[config.mk]
export PLATFORM = ihp-sg13g2
export DESIGN_NAME = mem_arbiter_flat
export DESIGN_NICKNAME = d
export VERILOG_FILES = /design/src/rtl/mem_arbiter_if.sv /design/src/rtl/mem_arbiter.sv /design/src/flat_wrapper.sv
export SDC_FILE = /design/constraint.sdc
export NUM_CORES = 1
export LEC_CHECK = 0
export ABC_AREA = 1
export BUFFER_PORTS_ARGS = -buffer_cell sg13g2_buf_2
export CORE_MARGIN = 22
export CORE_UTILIZATION = 45
export CTS_BUF_LIST = sg13g2_buf_4 sg13g2_buf_8
export CTS_CLUSTER_DIAMETER = 100
export DETAILED_ROUTE_END_ITERATION = 8
export PLACE_DENSITY = 0.68
export SETUP_SLACK_MARGIN = 0.5
export SLEW_MARGIN = 20
export SYNTH_ARGS = -nofsm -noshare
export SYNTH_HDL_FRONTEND = slang
export SYNTH_SLANG_ARGS = --single-unit
[constraint.sdc]
create_clock -name clk -period 3.75 [get_ports clk]
set_input_delay 0.375 -clock clk [delete_from_list [all_inputs] [get_ports clk]]
set_output_delay 0.375 -clock clk [all_outputs]
set_load 0.05 [all_outputs]
[src/rtl/mem_arbiter_if.sv]
// Bundle of request, completion and RAM signals around mem_arbiter.
// The io_buffer_full input exists only when MEMCTRL_IO_STALL_EN is defined.
interface mem_arbiter_if #(
    parameter int LINE_BYTES = 16,
    parameter int RD_CH      = 2
);
    localparam int LEN_W = $clog2(LINE_BYTES);

    logic                      rdy;
    logic                      flush;
    logic                      wr_valid;
    logic [31:0]               wr_addr;
    logic [31:0]               wr_data;
    logic [1:0]                wr_len;
    logic                      wr_done;
    logic [RD_CH-1:0]          rd_valid;
    logic [RD_CH*32-1:0]       rd_addr;
    logic [RD_CH*LEN_W-1:0]    rd_len;
    logic [RD_CH-1:0]          rd_done;
    logic [LINE_BYTES*8-1:0]   rd_data;
    logic                      busy;
    logic                      ram_rw_sel;
    logic [31:0]               ram_addr;
    logic [7:0]                ram_wr_byte;
    logic [7:0]                ram_rd_byte;
`ifdef MEMCTRL_IO_STALL_EN
    logic                      io_buffer_full;
`endif

    modport slave (
`ifdef MEMCTRL_IO_STALL_EN
        input  io_buffer_full,
`endif
        input  rdy, flush,
        input  wr_valid, wr_addr, wr_data, wr_len,
        input  rd_valid, rd_addr, rd_len,
        input  ram_rd_byte,
        output wr_done, rd_done, rd_data, busy,
        output ram_rw_sel, ram_addr, ram_wr_byte
    );

    modport master (
`ifdef MEMCTRL_IO_STALL_EN
        output io_buffer_full,
`endif
        output rdy, flush,
        output wr_valid, wr_addr, wr_data, wr_len,
        output rd_valid, rd_addr, rd_len,
        output ram_rd_byte,
        input  wr_done, rd_done, rd_data, busy,
        input  ram_rw_sel, ram_addr, ram_wr_byte
    );
endinterface

[src/rtl/mem_arbiter.sv]
// Byte-serial controller: one write channel (fixed priority) and RD_CH round-robin read channels
// sharing a byte-wide single-port RAM. Optional macro MEMCTRL_IO_STALL_EN holds IO writes off.
//
// state | meaning
// IDLE  | arbitrate; at least one cycle between transactions
// WRITE | stream wr_data bytes to RAM, one per cycle
// READ  | issue addresses, capture returning bytes into the line buffer
module mem_arbiter #(
    parameter int               LINE_BYTES = 16,
    parameter int               RD_CH      = 2,
    parameter logic [RD_CH-1:0] KILL_MASK  = RD_CH'(1)
) (
    input logic          clk,
    input logic          rst,
    mem_arbiter_if.slave bus
);
    localparam int LEN_W = $clog2(LINE_BYTES);
    localparam int CNT_W = LEN_W + 1;
    localparam int CH_W  = (RD_CH > 1) ? $clog2(RD_CH) : 1;

    typedef enum logic [1:0] {IDLE, WRITE, READ} state_t;

    state_t                  state_q, state_d;
    logic [CNT_W-1:0]        cnt_q, cnt_d;
    logic [LEN_W-1:0]        len_q, len_d;
    logic [CH_W-1:0]         ch_q, ch_d;
    logic [CH_W-1:0]         ptr_q, ptr_d;
    logic [31:0]             wr_data_q, wr_data_d;
    logic [31:0]             ram_addr_q, ram_addr_d;
    logic                    ram_rw_sel_q, ram_rw_sel_d;
    logic [7:0]              ram_wr_byte_q, ram_wr_byte_d;
    logic                    wr_done_q, wr_done_d;
    logic [RD_CH-1:0]        rd_done_q, rd_done_d;
    logic [LINE_BYTES*8-1:0] rd_data_q, rd_data_d;
    logic [LINE_BYTES*8-1:0] buf_q, buf_d;

    logic [RD_CH-1:0]        elig;
    logic                    gnt_found;
    logic [CH_W-1:0]         gnt_ch;
    logic [CH_W-1:0]         cand;
    logic                    wr_block;
    logic [CNT_W-1:0]        cnt_nxt;
    logic [CNT_W-1:0]        len_p1;
    logic [LEN_W-1:0]        cap_idx;

`ifdef MEMCTRL_IO_STALL_EN
    assign wr_block = bus.io_buffer_full && (bus.wr_addr[17:16] == 2'b11);
`else
    assign wr_block = 1'b0;
`endif

    always_comb begin
        for (int c = 0; c < RD_CH; c++) begin
            elig[c] = bus.rd_valid[c] && !rd_done_q[c] && !(bus.flush && KILL_MASK[c]);
        end
    end

    // First eligible channel at or after the pointer, wrapping.
    always_comb begin
        gnt_found = 1'b0;
        gnt_ch    = '0;
        cand      = '0;
        for (int i = 0; i < RD_CH; i++) begin
            cand = CH_W'((int'(ptr_q) + i) % RD_CH);
            if (!gnt_found && elig[cand]) begin
                gnt_found = 1'b1;
                gnt_ch    = cand;
            end
        end
    end

    always_comb begin
        state_d       = state_q;
        cnt_d         = cnt_q;
        len_d         = len_q;
        ch_d          = ch_q;
        ptr_d         = ptr_q;
        wr_data_d     = wr_data_q;
        ram_addr_d    = ram_addr_q;
        ram_rw_sel_d  = ram_rw_sel_q;
        ram_wr_byte_d = ram_wr_byte_q;
        wr_done_d     = wr_done_q;
        rd_done_d     = rd_done_q;
        rd_data_d     = rd_data_q;
        buf_d         = buf_q;
        cnt_nxt       = cnt_q + CNT_W'(1);
        len_p1        = CNT_W'(len_q) + CNT_W'(1);
        cap_idx       = LEN_W'(cnt_q - CNT_W'(1));

        if (bus.rdy) begin
            wr_done_d = 1'b0;
            rd_done_d = '0;
            case (state_q)
                IDLE: begin
                    if (bus.wr_valid && !wr_done_q && !wr_block) begin
                        state_d       = WRITE;
                        wr_data_d     = bus.wr_data;
                        len_d         = LEN_W'(bus.wr_len);
                        cnt_d         = '0;
                        ram_rw_sel_d  = 1'b1;
                        ram_addr_d    = bus.wr_addr;
                        ram_wr_byte_d = bus.wr_data[7:0];
                    end else if (gnt_found) begin
                        state_d      = READ;
                        ch_d         = gnt_ch;
                        ptr_d        = CH_W'((int'(gnt_ch) + 1) % RD_CH);
                        ram_addr_d   = bus.rd_addr[int'(gnt_ch)*32 +: 32];
                        len_d        = bus.rd_len[int'(gnt_ch)*LEN_W +: LEN_W];
                        cnt_d        = '0;
                        buf_d        = '0;
                        ram_rw_sel_d = 1'b0;
                    end
                end
                WRITE: begin
                    if (cnt_q == CNT_W'(len_q)) begin
                        wr_done_d     = 1'b1;
                        state_d       = IDLE;
                        ram_rw_sel_d  = 1'b0;
                        ram_addr_d    = '0;
                        ram_wr_byte_d = '0;
                    end else begin
                        cnt_d         = cnt_nxt;
                        ram_addr_d    = ram_addr_q + 32'd1;
                        ram_wr_byte_d = wr_data_q[{cnt_nxt[1:0], 3'b000} +: 8];
                    end
                end
                READ: begin
                    if (bus.flush && KILL_MASK[ch_q]) begin
                        state_d = IDLE;
                    end else begin
                        cnt_d = cnt_nxt;
                        if (cnt_q < CNT_W'(len_q)) begin
                            ram_addr_d = ram_addr_q + 32'd1;
                        end
                        // RAM data lags the address by one cycle, so capture trails cnt by one.
                        if (cnt_q != '0) begin
                            buf_d[{cap_idx, 3'b000} +: 8] = bus.ram_rd_byte;
                            if (cnt_q == len_p1) begin
                                rd_data_d = buf_d;
                                rd_done_d = RD_CH'(1) << ch_q;
                                state_d   = IDLE;
                            end
                        end
                    end
                end
                default: state_d = IDLE;
            endcase
        end
    end

    always_ff @(posedge clk or negedge rst) begin
        if (!rst) begin
            state_q       <= IDLE;
            cnt_q         <= '0;
            len_q         <= '0;
            ch_q          <= '0;
            ptr_q         <= '0;
            wr_data_q     <= '0;
            ram_addr_q    <= '0;
            ram_rw_sel_q  <= 1'b0;
            ram_wr_byte_q <= '0;
            wr_done_q     <= 1'b0;
            rd_done_q     <= '0;
            rd_data_q     <= '0;
            buf_q         <= '0;
        end else begin
            state_q       <= state_d;
            cnt_q         <= cnt_d;
            len_q         <= len_d;
            ch_q          <= ch_d;
            ptr_q         <= ptr_d;
            wr_data_q     <= wr_data_d;
            ram_addr_q    <= ram_addr_d;
            ram_rw_sel_q  <= ram_rw_sel_d;
            ram_wr_byte_q <= ram_wr_byte_d;
            wr_done_q     <= wr_done_d;
            rd_done_q     <= rd_done_d;
            rd_data_q     <= rd_data_d;
            buf_q         <= buf_d;
        end
    end

    assign bus.busy        = (state_q != IDLE);
    assign bus.wr_done     = wr_done_q;
    assign bus.rd_done     = rd_done_q;
    assign bus.rd_data     = rd_data_q;
    assign bus.ram_rw_sel  = ram_rw_sel_q;
    assign bus.ram_addr    = ram_addr_q;
    assign bus.ram_wr_byte = ram_wr_byte_q;
endmodule

[src/flat_wrapper.sv]
// flat-port wrapper written by rule: the top's interface ports become plain ports
module mem_arbiter_flat 
#(
    parameter int               LINE_BYTES = 16,
    parameter int               RD_CH      = 2,
    parameter logic [RD_CH-1:0] KILL_MASK  = RD_CH'(1)
)
  (clk, rst, bus_rdy, bus_flush, bus_wr_valid, bus_wr_addr, bus_wr_data, bus_wr_len, bus_rd_valid, bus_rd_addr, bus_rd_len, bus_ram_rd_byte, bus_wr_done, bus_rd_done, bus_rd_data, bus_busy, bus_ram_rw_sel, bus_ram_addr, bus_ram_wr_byte);
  mem_arbiter_if #(.LINE_BYTES(LINE_BYTES), .RD_CH(RD_CH)) bus_i ();
  input logic clk;
  input logic rst;
  input wire logic [$bits(bus_i.rdy)-1:0] bus_rdy;
  input wire logic [$bits(bus_i.flush)-1:0] bus_flush;
  input wire logic [$bits(bus_i.wr_valid)-1:0] bus_wr_valid;
  input wire logic [$bits(bus_i.wr_addr)-1:0] bus_wr_addr;
  input wire logic [$bits(bus_i.wr_data)-1:0] bus_wr_data;
  input wire logic [$bits(bus_i.wr_len)-1:0] bus_wr_len;
  input wire logic [$bits(bus_i.rd_valid)-1:0] bus_rd_valid;
  input wire logic [$bits(bus_i.rd_addr)-1:0] bus_rd_addr;
  input wire logic [$bits(bus_i.rd_len)-1:0] bus_rd_len;
  input wire logic [$bits(bus_i.ram_rd_byte)-1:0] bus_ram_rd_byte;
  output wire logic [$bits(bus_i.wr_done)-1:0] bus_wr_done;
  output wire logic [$bits(bus_i.rd_done)-1:0] bus_rd_done;
  output wire logic [$bits(bus_i.rd_data)-1:0] bus_rd_data;
  output wire logic [$bits(bus_i.busy)-1:0] bus_busy;
  output wire logic [$bits(bus_i.ram_rw_sel)-1:0] bus_ram_rw_sel;
  output wire logic [$bits(bus_i.ram_addr)-1:0] bus_ram_addr;
  output wire logic [$bits(bus_i.ram_wr_byte)-1:0] bus_ram_wr_byte;
  assign bus_i.rdy = bus_rdy;
  assign bus_i.flush = bus_flush;
  assign bus_i.wr_valid = bus_wr_valid;
  assign bus_i.wr_addr = bus_wr_addr;
  assign bus_i.wr_data = bus_wr_data;
  assign bus_i.wr_len = bus_wr_len;
  assign bus_i.rd_valid = bus_rd_valid;
  assign bus_i.rd_addr = bus_rd_addr;
  assign bus_i.rd_len = bus_rd_len;
  assign bus_i.ram_rd_byte = bus_ram_rd_byte;
  assign bus_wr_done = bus_i.wr_done;
  assign bus_rd_done = bus_i.rd_done;
  assign bus_rd_data = bus_i.rd_data;
  assign bus_busy = bus_i.busy;
  assign bus_ram_rw_sel = bus_i.ram_rw_sel;
  assign bus_ram_addr = bus_i.ram_addr;
  assign bus_ram_wr_byte = bus_i.ram_wr_byte;
  mem_arbiter #(.LINE_BYTES(LINE_BYTES), .RD_CH(RD_CH), .KILL_MASK(KILL_MASK)) u_core (.clk(clk), .rst(rst), .bus(bus_i));
endmodule
Word level (Yosys, flattened, before mapping)
Index checks and enable logic that the tools add are counted.

operators by class
  bitwise gates (word level) = 2
  shifts and indexed selects = 6
  mux-type cells = 49
  $add $sub $neg = 7
  equality and inequality tests = 15
  reductions and logical operators = 28
  order comparisons = 4

operator list
  kind                       number
  $mux W128                  4
  $pmux W128 S2              1
  $mux W32                   5
  $bwmux W128                1
  $shift A8 B9 Y128 const A  1
  $shiftx A8 B9 Y128         1
  $pmux W32 S3               1
  $shiftx A64 B7 Y32         1
  $add A32 B1 Y32 const B    1
  $shiftx A32 B6 Y8          1
  $mux W2                    10
  $mux W5                    4
  $reduce_and A5 Y1          4
  $mux W8                    2
  $pmux W8 S2                1
  $mux W1                    15
  $pmux W5 S3                1
  $ne A2 B1 Y1 const B       5
  $ne A3 B1 Y1 const B       3
  $neg A7 Y9                 1
  $reduce_and A3 Y1          3
  $mux W4                    2
  $reduce_and A4 Y1          2
  $reduce_bool A2 Y1         4
  22 further kinds           37

word-level totals
  bits of input ports = 153
  register bits = 345
  word-level logic and storage cells = 124
  output and inout bits = 173

Logic depth before layout (Yosys ltp)
Gate-level depths: netlist of run 1.

  depth after elaboration = 13
  gate-level depth with buffers = 17
  gate-level depth less buffers = 16

Worst setup path after synthesis of run 1
OpenSTA, ideal clock, no wires.

  path kind = reg2reg
  from = reg u_core.ram_addr_q[0] (netlist: u_core.bus.ram_addr[0])
  to = reg u_core.ram_addr_q[31] (netlist: u_core.bus.ram_addr[31])
  required time = 3.628 ns
  stages on the path, launching flop included = 18
  arrival time = 2.379 ns
  clock period less this slack = 2.502 ns
  setup slack = 1.248 ns
  library setup time = 0.122 ns
  path through = dfrbpq_1 -> nand2_2 -> nor3_2 -> nand4_1 -> nor3_2 -> nand4_1 -> nor3_2 -> nand4_1 -> nor3_2 -> nand3_1 -> buf_4 -> nor3_2 -> nand3_1 -> nor3_2 -> nand2_2 -> nand2_2 -> nand3_1 -> a21oi_2

between the ends
  word-level cells in the longest chain between the ends = 4
  elaborated cells between the ends (all ways) = 5
  those cells by class = add/sub (1); mux (4)

ends and longest elaborated chain
  what                      line                                    RTL
  start: declaration        mem_arbiter.sv:29                       logic [31:0] ram_addr_q, ram_addr_d;
  start signal: assignment  mem_arbiter.sv:173                      ram_addr_q <= ram_addr_d;
  $add A32 B1 Y32 (*)       mem_arbiter.sv:123, mem_arbiter.sv:133
  $mux W32                  mem_arbiter.sv:132                      if (cnt_q < CNT_W'(len_q)) begin
  $mux W32                  mem_arbiter.sv:128                      if (bus.flush && KILL_MASK[ch_q]) begin
  $pmux W32 S3 (*)          mem_arbiter.sv:93                       case (state_q)

Mark *: on every way between the ends. The rest lies on a longest branch, timed or not. The select of a mux whose other input is x is not followed.
A chain may end at the register's enable or synchronous reset.

Worst setup path after layout of run 1
  from = reg u_core.ram_addr_q[0] (netlist: u_core.bus.ram_addr[0])
  to = reg u_core.ram_addr_q[29] (netlist: u_core.bus.ram_addr[29])

Same word-level chain as after synthesis.

==> key figures, run 1 <==
Die
  – FP Rows: 67
  – Well tap count: 0
  – I/O Pins: 326
  – Core area: 0.0648 sq mm
  – Die area: 0.0902 sq mm
  – Die width: 300 um
  – Initial core utilization: 0.456
  – Die height: 300 um

Clocking
  – CTS tree: built
  – H-tree depth: 3
  – Clock transition at the registers of the reported paths: 0.04 ns
  – Post-cts hold buffer count: 0
  – Post_cts resized: 0
  – CTS Buf Count: 53
  – Post-CTS setup buffers: 0
  – Clk buf depth: 3
  – Clock Tree Root: buf_8
  – Clock Latency Late Sink: 0.29 ns
  – CTS Sinks: 345

Final layout
  – Finished Cell Area: 0.0346 sq mm
  – Area grow syn2layout: 17.0%
  – Filler cells: 3660
  – Final Core Density: 0.534
  – Non-Filler Instances: 2308
  – Fraction of layout cells with a size suffix above 1: 0.174
  – Multi-input logic area: 0.0108 sq mm
  – Register Area: 0.0169 sq mm
  – Nets: 2456
  – Ant. Diodes: 0

GRT
  – Initial antenna violation count: 0
  – Grt ovf: 0
  – Overall routing resource usage: 0.101
  – Metal3 Use GR: 0.180
  – GRT Max-Usage Layer: Metal2
  – Vias in the first global route: 15227
  – GRT Metal2 Usage: 0.229
  – Metal4 track demand over resource: 0.000335
  – First-pass GRT wire length: 108 mm
  – Largest net degree at the start of global routing: 9

Placed design
  – Inst Count DP: 2248
  – Detail Placement HPWL: 57.5 mm
  – Placed inst area: 0.0332 sq mm
  – GP Congestion: 0.625
  – IO Port Bufs: 325

Setup path
  – Crit path launch type: flip-flop
  – Crit path DAT: 3.00 ns
  – Critical setup path kind: flip-flop to flip-flop
  – Critical-path maximum fanout: 5
  – CP required: 3.92 ns
  – Worst Setup End Kind: flip-flop

Synthesis
  – Post-synthesis simple-gate area fraction: 0.145
  – Sequential area share after synthesis: 0.572
  – Compound-Gate Fraction of Synth Area: 0.193
  – Multiplexer area fraction after synthesis: 0.0246
  – Mapped Area: 0.0296 sq mm
  – Post-synth top flop: dfrbpq_1
  – Xor/xnor cell area share of the yosys netlist: 0.00246
  – Synth unique cells: 27
  – Largest family of logic cells by synthesized area: compound AO/OA/AOI/OAI gates
  – Syn. warnings: 1
  – Post-synthesis cell count: 1828
  – Net Count, Synth: 1981
  – #FFs+latches synth: 345
  – Syn avg cell area: 16.2 sq um

Pwr
  – Comb power frac: 0.301
  – Pwr Density: 343 mW/mm^2
  – Switching share of power: 0.318
  – Worst VDD drop: 8.88 mV
  – P_int: 0.00809 W
  – Clock share of power: 0.174
  – Part of the power in registers: 0.525
  – Net Sw Power: 0.00378 W
  – Leak: 2070 nW
  – Power Total: 0.0119 W

STA
  – Final setup violating endpoints: 0
  – Aggregate negative setup slack: 0 ns
  – Fmax: 353 MHz
  – Fin crit share: 0.756
  – Worst Skew: 0.0106 ns
  – Max Slew Vio Count: 0
  – Worst slew margin: 0.804
  – Max-fanout violation count: 0
  – Final hold violation count: 0
  – RSZ-0062 raised after global routing: no
  – Tmin final: 2.84 ns
  – Tightest Pin Transition: 0.492 ns

Worst hold path
  – Hold WC Path Type: input port to flip-flop

Drt
  – Detail Route Antenna Nets: 0
  – Initial drt markers: 793
  – Number of remaining DRC errors: 0
  – DR vias/cell: 6.43
  – Detailed-route via count: 14839
  – DR WL/cell: 31.1 um
  – Initial DRT Pass Iterations: 5
  – Routed Wire Length: 71.8 mm

Flow run
  – Maxcap violations: 0

Status
  – Status: complete, no violations
[cell families (layout without fill, tap and decap cells)]
group	Yosys count	after routing
buf+inv	298	778
flops	345	345
xor+xnor	5	5
mux	40	40
compound gates	577	577
simple gates	563	563
[Yosys cell counts, drive strengths merged (5+ instances only)]
master | instances | share of area
nand3 | 26 | 0.0080
a22oi | 165 | 0.061
nor2b | 5 | 0.0015
o21ai | 294 | 0.090
inv | 175 | 0.032
a21o | 10 | 0.0043
nor2 | 108 | 0.027
a221oi | 26 | 0.013
buf | 123 | 0.031
a21oi | 82 | 0.025
nand2b | 14 | 0.0043
dfrbpq | 345 | 0.57
nand2 | 386 | 0.095
mux2 | 40 | 0.025
nor3 | 17 | 0.0067
nand4 | 5 | 0.0018
[critical path, stage by stage (launching register included)]
cell and delay (ns):
dfrbpq_1 0.24, nand2_2 0.10, nor3_2 0.10, nand4_1 0.24
nor3_2 0.15, nand4_1 0.26, nor3_2 0.16, nand4_1 0.23
nor3_2 0.15, nand3_1 0.25, nor3_2 0.16, nand3_1 0.21
inv_1 0.10, nand2b_1 0.09, a21oi_1 0.10, nand2b_1 0.10
a22oi_1 0.09
[final timing paths]
path | start | end | slack (ns) | depth (start not counted)
min reg2reg | u_core.bus.rd_data[50]$_DFFE_PN0P_ | u_core.bus.rd_data[50]$_DFFE_PN0P_ | 0.29 | 2
min | bus_rdy | u_core.bus.rd_done[1]$_DFFE_PN0P_ | 0.27 | 2
min in group asynchronous | rst | u_core.bus.ram_addr[21]$_DFFE_PN0P_ | 0.40 | 1
max | u_core.bus.ram_addr[0]$_DFFE_PN0P_ | u_core.bus.ram_addr[29]$_DFFE_PN0P_ | 0.91 | 16
max in group asynchronous | rst | u_core.buf_q[119]$_DFFE_PN0P_ | 2.20 | 6
max reg2reg | u_core.bus.ram_addr[0]$_DFFE_PN0P_ | u_core.bus.ram_addr[29]$_DFFE_PN0P_ | 0.91 | 16
[stage by stage]
stage	setup slack (ns)	hold WS (ns)
after floorplan	1.25	0.268
after global placement	1.10	0.278
after detailed placement	0.977	0.281
after CTS	0.960	0.230
after global routing	0.631	0.229
final	0.914	0.267
[cells in the final DEF (no fill, tap or decap), types with 2 or more instances in the layout]
cell,Yosys,routed
a22oi_1,165,165
inv_1,173,173
xnor2_1,3,3
inv_2,1,3
nor3_1,11,11
nand3b_1,2,2
nor2b_1,5,5
xor2_1,2,2
buf_1,119,215
a21o_1,10,10
buf_8,0,58
buf_2,3,327
dfrbpq_1,345,345
nor3_2,6,6
nand2b_1,14,14
a221oi_1,26,26
nand2_2,3,3
nand4_1,5,5
nor2_1,108,108
a21oi_1,81,81
mux2_1,39,39
nand3_1,26,26
o21ai_1,294,294
nand2_1,383,383
[layout make-up]
| type | instances | share of cell area |
|---|---|---|
| clock buffers | 58 | 0.0396 |
| clock inverters | 2 | 0.000420 |
| inverters | 175 | 0.0278 |
| multi-input cells | 1185 | 0.312 |
| flip-flops and latches | 345 | 0.489 |
| repair buffers | 543 | 0.131 |
[registers in the layout, summed over array words and instances (netlist names)]
signal and flops:
u_core.bus.ram_addr 32, u_core.ch_q 1, u_core.bus.rd_data 128, u_core.ptr_q 1
u_core.bus.ram_wr_byte 8, u_core.len_q 4, u_core.buf_q 128, u_core.bus.rd_done 2
u_core.wr_data_q 32, u_core.bus.ram_rw_sel 1, u_core.cnt_q 5, u_core.bus.wr_done 1
u_core.state_q 2
[power groups by stage]
stage,Combinational [W],Clock [W],Sequential [W]
after floorplan,0.00178,0,0.00675
after global placement,0.00347,0,0.00625
after detailed placement,0.00353,0,0.00628
after CTS,0.00355,0.00208,0.00623
after global routing,0.00390,0.00222,0.00627
final,0.00357,0.00207,0.00623
[per-layer routing]
| layer | wire [um] | share of wire |
|---|---|---|
| Metal5 | 4 | 0.000056 |
| Metal4 | 1730 | 0.024 |
| Metal3 | 35700 | 0.50 |
| Metal2 | 34300 | 0.48 |
No activity file was read; power rests on OpenSTA's default activity.
==> run 2: changes to the inputs <==
Settings changed: PLACE_DENSITY 0.68 to 0.71.
Clock period 3.75 ns to 2.35 ns, I/O delays scaled along.
==> run 2 against run 1 <==
Net effect: the run now ends with setup timing unresolved; sequential power increased by 60%; maximum frequency increased by 20%; register-to-register slack got worse by 0.93 ns; wire length increased by 2.4%; cell count increased by 3.4%; combinational power increased by 70%; core utilization increased by 1.4 points; sequential cell count unchanged.
==> key figures, run 2 (same netlist as run 1, synthesis figures left out) <==
Clocking
  – CTS Buf Count: 53 (unchanged)
  – Clock Latency Late Sink: 0.30 ns (was 0.29 ns)
  – CTS Sinks: 345 (unchanged)
  – Clock transition at the registers of the reported paths: 0.03 ns (was 0.04 ns)
  – H-tree depth: 3 (unchanged)
  – Clk buf depth: 3 (unchanged)
  – Post-cts hold buffer count: 0 (unchanged)
  – Clock Tree Root: buf_8 (unchanged)
  – CTS tree: built (unchanged)

Pwr
  – Pwr Density: 543 mW/mm^2 (was 343 mW/mm^2)
  – Leak: 2030 nW (was 2070 nW)
  – Worst VDD drop: 32.6 mV (was 8.88 mV)

Worst hold path
  – Hold WC Path Type: input port to flip-flop (unchanged)

Final layout
  – Nets: 2535 (was 2456)
  – Fraction of layout cells with a size suffix above 1: 0.208 (was 0.174)
  – Ant. Diodes: 0 (unchanged)
  – Final Core Density: 0.548 (was 0.534)
  – Most frequent cells in the layout: 377 x nand2_1, 368 x buf_2, 337 x dfrbpq_1, 294 x o21ai_1, 237 x buf_1 (was 383 x nand2_1, 345 x dfrbpq_1, 327 x buf_2, 294 x o21ai_1, 215 x buf_1)
  – Most common library cell in the layout ignoring fill and taps: nand2_1 (unchanged)
  – Area grow syn2layout: 20.1% (was 17.0%)
  – Filler cells: 3529 (was 3660)

Setup path
  – Critical Path Max Stage Delay: 0.20 ns (was 0.26 ns)
  – Worst Path Buf+Inv: 23 (was 1)
  – CP required: 2.52 ns (was 3.92 ns)
  – Critical setup path kind: flip-flop to flip-flop (unchanged)
  – Worst Setup End Kind: flip-flop (unchanged)
  – Crit path launch type: flip-flop (unchanged)
  – Crit-path most repeated cell: buf_1 (was nor3_2)
  – CP delay by family, top: buffers and inverters (was simple AND/OR/NAND/NOR gates)
  – Critical-path cell with the highest stage delay: dfrbpq_2 (was nand4_1)
  – Crit path DAT: 2.53 ns (was 3.00 ns)
  – Critical-path maximum fanout: 3 (was 5)

STA
  – Final hold violation count: 0 (unchanged)
  – Fmax: 423 MHz (was 353 MHz)
  – Tightest Pin Transition: 0.450 ns (was 0.492 ns)
  – RSZ-0062 raised after global routing: yes (was no)
  – Fin crit share: 1.01 (was 0.756)
  – Worst Skew: 0.0107 ns (was 0.0106 ns)
  – Max-fanout violation count: 0 (unchanged)
  – Setup WS post-layout: -0.0148 ns (was 0.914 ns)
  – Final setup violating endpoints: 1 (was 0)
  – Max Slew Vio Count: 0 (unchanged)
  – Tmin final: 2.36 ns (was 2.84 ns)
  – Worst slew margin: 0.821 (was 0.804)
  – Aggregate negative setup slack: -0.0148 ns (was 0 ns)

GRT
  – Largest net degree at the start of global routing: 9 (unchanged)
  – Overall routing resource usage: 0.104 (was 0.101)
  – First-pass GRT wire length: 110 mm (was 108 mm)
  – Initial antenna violation count: 0 (unchanged)
  – Grt ovf: 0 (unchanged)
  – Vias in the first global route: 15575 (was 15227)

Die
  – Well tap count: 0 (unchanged)
  – Core area: 0.0648 sq mm (unchanged)
  – Die area: 0.0902 sq mm (unchanged)
  – I/O Pins: 326 (unchanged)
  – Die height: 300 um (unchanged)
  – Die width: 300 um (unchanged)
  – FP Rows: 67 (unchanged)
  – Initial core utilization: 0.456 (unchanged)

Status
  – Failing checks: setup timing
  – Status: finished, violations left (was complete, no violations)

Flow run
  – Maxcap violations: 0 (unchanged)

Drt
  – Detailed-route via count: 15028 (was 14839)
  – DR WL/cell: 30.8 um (was 31.1 um)
  – Metal2 WL: 35.3 mm (was 34.3 mm)
  – Number of remaining DRC errors: 0 (unchanged)
  – Routed Wire Length: 73.5 mm (was 71.8 mm)
  – Routed Metal4 length: 2.52 mm (was 1.73 mm)
  – DR vias/cell: 6.30 (was 6.43)
  – Routed wl Metal3: 35.7 mm (about the same)
  – Top sig layer: Metal5 (unchanged)
  – Detail Route Antenna Nets: 0 (unchanged)
  – Initial DRT Pass Iterations: 5 (unchanged)
  – Initial drt markers: 970 (was 793)

Placed design
  – Detail Placement HPWL: 58.1 mm (was 57.5 mm)
  – GP Congestion: 0.644 (was 0.625)
  – IO Port Bufs: 325 (unchanged)
-- run 2: final cells by class --
type                    count  area (sq um)  area share
clock buffers              58          1370      0.0385
flip-flops and latches    345         16900       0.476
multi-input cells        1185         10900       0.307
repair buffers            622          5340       0.150
inverters                 175           989      0.0278
clock inverters             1          10.9    0.000306
-- run 2: worst paths after layout --
check	startpoint	slack [ns]	cells after the start	end
setup / recovery	u_core.bus.ram_addr[2]$_DFFE_PN0P_	-0.01	29	u_core.bus.ram_addr[6]$_DFFE_PN0P_
hold / removal	bus_rdy	0.11	2	u_core.bus.rd_done[1]$_DFFE_PN0P_
setup reg to reg	u_core.bus.ram_addr[2]$_DFFE_PN0P_	-0.01	29	u_core.bus.ram_addr[6]$_DFFE_PN0P_
hold reg to reg	u_core.bus.rd_data[81]$_DFFE_PN0P_	0.29	2	u_core.bus.rd_data[81]$_DFFE_PN0P_
max in group asynchronous	rst	1.33	5	u_core.bus.rd_data[81]$_DFFE_PN0P_
min in group asynchronous	rst	0.31	2	u_core.ptr_q$_DFFE_PN0P_
-- run 2: per-layer routing --
metal   global-route usage  up-vias
Metal5                   0        -
Metal4             0.00263        6
Metal3               0.180      406
Metal2               0.240     7009
Metal1                   -     7607
-- run 2: through the flow --
| step | power [W] | hold WS, ns | area [sq um] | instances | worst slack [ns] |
|---|---|---|---|---|---|
| after detailed placement | 0.0157 | 0.281 | 33500 | 2274 | 0.0240 |
| after floorplan | 0.0136 | 0.268 | 29600 | 1828 | -0.0421 |
| final | 0.0193 | 0.113 | 35500 | 2386 | -0.0148 |
| after CTS | 0.0191 | 0.0790 | 35300 | 2377 | 0.124 |
| after global routing | 0.0202 | 0.0778 | 35500 | 2386 | -0.184 |
| after global placement | 0.0156 | 0.278 | 33500 | 2274 | 0.0733 |
-- run 2: power breakdown --
part | switching, W | internal (W) | total (W)
clock network | 0.00148 | 0.00182 | 0.00330
logic | 0.00419 | 0.00186 | 0.00606
registers | 0.000462 | 0.00948 | 0.00994
total | 0.00613 | 0.0132 | 0.0193
-- run 2: timing repair --
action,CTS,global route
hold endpoints to repair,0,0
pin swaps,11,15
gates resized for setup,21,59
setup buffers,44,9
endpoints found under the setup margin,253,258
-- run 2: worst register-to-register path: cells and delay by family, from the launching register on --
| family | cells | stage delay (ns) |
|---|---|---|
| buffers and inverters | 23 | 1.48 |
| AOI/OAI and AO/OA | 3 | 0.28 |
| and+or+nand+nor | 3 | 0.27 |
| DFF | 1 | 0.20 |
==> run 3: changes to the inputs <==
Settings changed: PLACE_DENSITY 0.71 to 0.68.
Clock period 2.35 ns to 2.25 ns, I/O delays scaled along.
==> run 3 against run 2 <==
Net effect: the flow still finishes with violations (setup timing); sequential power increased by 5%; cell area increased by 2.4%; non-clock buffer count increased by 69; via count increased by 3.7%; sequential cell count unchanged; clock skew about the same; global-route usage about the same; hold slack about the same; critical path depth unchanged; maximum frequency decreased by 3.9%; critical path type unchanged.
==> key figures, run 3 (same netlist as run 1, synthesis figures left out) <==
Status
  – Status: finished, violations left (unchanged)
  – Failing checks: setup timing (unchanged)

Setup path
  – Crit-path most repeated cell: buf_1 (unchanged)
  – Critical Path Max Stage Delay: 0.20 ns (about the same)
  – Critical-path maximum fanout: 3 (unchanged)
  – Worst Setup End Kind: flip-flop (unchanged)
  – Critical-path cell with the highest stage delay: dfrbpq_2 (unchanged)
  – Worst reg2reg endpoint: u_core.bus.ram_addr[11]$_DFFE_PN0P_ (was u_core.bus.ram_addr[6]$_DFFE_PN0P_)
  – Crit path launch type: flip-flop (unchanged)
  – FF-to-FF setup slack: -0.21 ns (was -0.01 ns)
  – Crit path DAT: 2.63 ns (was 2.53 ns)
  – CP required: 2.42 ns (was 2.52 ns)
  – Critical setup path kind: flip-flop to flip-flop (unchanged)
  – Worst R2R Path Depth: 29 (unchanged)
  – R2R Path Start: u_core.bus.ram_addr[3]$_DFFE_PN0P_ (was u_core.bus.ram_addr[2]$_DFFE_PN0P_)

Final layout
  – Area grow syn2layout: 23.0% (was 20.1%)
  – Non-Filler Instances: 2455 (was 2386)
  – Most frequent cells in the layout: 394 x buf_2, 372 x nand2_1, 334 x dfrbpq_1, 294 x o21ai_1, 269 x buf_1 (was 377 x nand2_1, 368 x buf_2, 337 x dfrbpq_1, 294 x o21ai_1, 237 x buf_1)
  – Fraction of layout cells with a size suffix above 1: 0.231 (was 0.208)
  – Nets: 2604 (was 2535)
  – Most common library cell in the layout ignoring fill and taps: buf_2 (was nand2_1)
  – Final Core Density: 0.561 (was 0.548)
  – Ant. Diodes: 0 (unchanged)

Pwr
  – Worst VDD drop: 12.7 mV (was 32.6 mV)
  – Leak: 1990 nW (was 2030 nW)
  – Pwr Density: 561 mW/mm^2 (was 543 mW/mm^2)

STA
  – Fmax: 407 MHz (was 423 MHz)
  – RSZ-0062 raised after global routing: yes (unchanged)
  – Max-fanout violation count: 0 (unchanged)
  – Worst slew margin: 0.828 (was 0.821)
  – Fin crit share: 1.09 (was 1.01)
  – Worst Skew: 0.0102 ns (was 0.0107 ns)
  – Final hold violation count: 0 (unchanged)
  – Tightest Pin Transition: 0.432 ns (was 0.450 ns)
  – Tmin final: 2.46 ns (was 2.36 ns)
  – Max Slew Vio Count: 0 (unchanged)
  – Setup WS post-layout: -0.210 ns (was -0.0148 ns)
  – Final setup violating endpoints: 19 (was 1)
  – Aggregate negative setup slack: -2.02 ns (was -0.0148 ns)

Drt
  – Initial DRT Pass Iterations: 5 (unchanged)
  – Detail Route Antenna Nets: 0 (unchanged)
  – Detailed-route via count: 15577 (was 15028)
  – Routed Wire Length: 75.3 mm (was 73.5 mm)
  – DR WL/cell: 30.7 um (was 30.8 um)
  – Initial drt markers: 871 (was 970)
  – Number of remaining DRC errors: 0 (unchanged)
  – DR vias/cell: 6.35 (was 6.30)

Clocking
  – Clock transition at the registers of the reported paths: 0.03 ns (about the same)
  – CTS tree: built (unchanged)
  – Clock Latency Late Sink: 0.30 ns (about the same)
  – CTS Sinks: 345 (unchanged)
  – H-tree depth: 3 (unchanged)
  – CTS Buf Count: 53 (unchanged)
  – Clock Tree Root: buf_8 (unchanged)
  – Clk buf depth: 3 (unchanged)

Die
  – FP Rows: 67 (unchanged)
  – I/O Pins: 326 (unchanged)
  – Initial core utilization: 0.456 (unchanged)
  – Die height: 300 um (unchanged)
  – Well tap count: 0 (unchanged)
  – Die area: 0.0902 sq mm (unchanged)
  – Die width: 300 um (unchanged)
  – Core area: 0.0648 sq mm (unchanged)

Worst hold path
  – Hold WC Path Type: input port to flip-flop (unchanged)
  – Hold path depth: 2 (unchanged)
  – Hold Path End: u_core.bus.rd_done[1]$_DFFE_PN0P_ (unchanged)
  – HP Start: bus_rdy (unchanged)

Flow run
  – Maxcap violations: 0 (unchanged)

Placed design
  – Inst Count DP: 2295 (was 2274)
  – GP Congestion: 0.629 (was 0.644)
  – Detail Placement HPWL: 57.8 mm (was 58.1 mm)
  – IO Port Bufs: 325 (unchanged)

GRT
  – Metal3 Use GR: 0.183 (was 0.180)
  – GRT Max-Usage Layer: Metal2 (unchanged)
  – First-pass GRT wire length: 111 mm (was 110 mm)
  – Largest net degree at the start of global routing: 9 (unchanged)
  – Overall routing resource usage: 0.105 (was 0.104)
  – GRT Metal2 Usage: 0.238 (was 0.240)
  – Initial antenna violation count: 0 (unchanged)
  – Metal4 track demand over resource: 0.00230 (was 0.00263)
  – Vias in the first global route: 15962 (was 15575)
  – Grt ovf: 0 (unchanged)
run 3: power breakdown:
group          internal (W)  switching (W)
sequential          0.00990       0.000503
combinational       0.00203        0.00447
clock               0.00190        0.00159
run 3: through the flow:
step | hold slack, ns | setup WS, ns | total power (W) | area (sq um)
final | 0.113 | -0.210 | 0.0204 | 36400
after global routing | 0.0762 | -0.388 | 0.0212 | 36400
after CTS | 0.0853 | 0.0699 | 0.0201 | 35800
after detailed placement | 0.281 | -0.0944 | 0.0165 | 33700
after global placement | 0.278 | -0.0118 | 0.0163 | 33700
after floorplan | 0.268 | -0.142 | 0.0142 | 29600
run 3: worst max path at each step:
stage,slack [ns],to,cells after the start,start
after detailed placement,-0.09,u_core.bus.ram_addr[30]$_DFFE_PN0P_,15,u_core.bus.ram_addr[0]$_DFFE_PN0P_
after global routing,-0.39,u_core.bus.ram_addr[11]$_DFFE_PN0P_,29,u_core.bus.ram_addr[3]$_DFFE_PN0P_
final,-0.21,u_core.bus.ram_addr[11]$_DFFE_PN0P_,29,u_core.bus.ram_addr[3]$_DFFE_PN0P_
after floorplan,-0.14,u_core.bus.ram_addr[31]$_DFFE_PN0P_,17,u_core.bus.ram_addr[0]$_DFFE_PN0P_
after CTS,0.07,u_core.bus.ram_addr[30]$_DFFE_PN0P_,15,u_core.bus.ram_addr[1]$_DFFE_PN0P_
after global placement,-0.01,u_core.bus.ram_addr[31]$_DFFE_PN0P_,16,u_core.bus.ram_addr[0]$_DFFE_PN0P_
run 3: cell type report:
| type | instances | area (sq um) |
|---|---|---|
| timing repair buffer | 691 | 6070 |
| multi-input combinational | 1185 | 11000 |
| clock buffer | 58 | 1370 |
| inverter | 175 | 1010 |
| fill | 3499 | 28400 |
| clock inverter | 1 | 10.9 |
| sequential | 345 | 16900 |
run 3: timing repair:
item,4_1_cts,5_1_grt
cloned,0,0
endpoints found under the setup margin,281,271
pin swaps,17,29
gates resized for setup,56,102
setup buffers,75,26
hold buffers,0,0
run 3: layer usage:
metal   vias up  share of wire  routed length (um)
Metal1     7738              -                   -
Metal5        -        0.00023                  17
Metal2     7397           0.48               36100
Metal4        2          0.036                2680
Metal3      440           0.49               36600
run 3: critical path: cells and delay by family (launching register included):
family	cells	cell delay, ns
compound gates	1	0.08
buf+inv	21	1.46
flops	1	0.20
simple gates	7	0.61
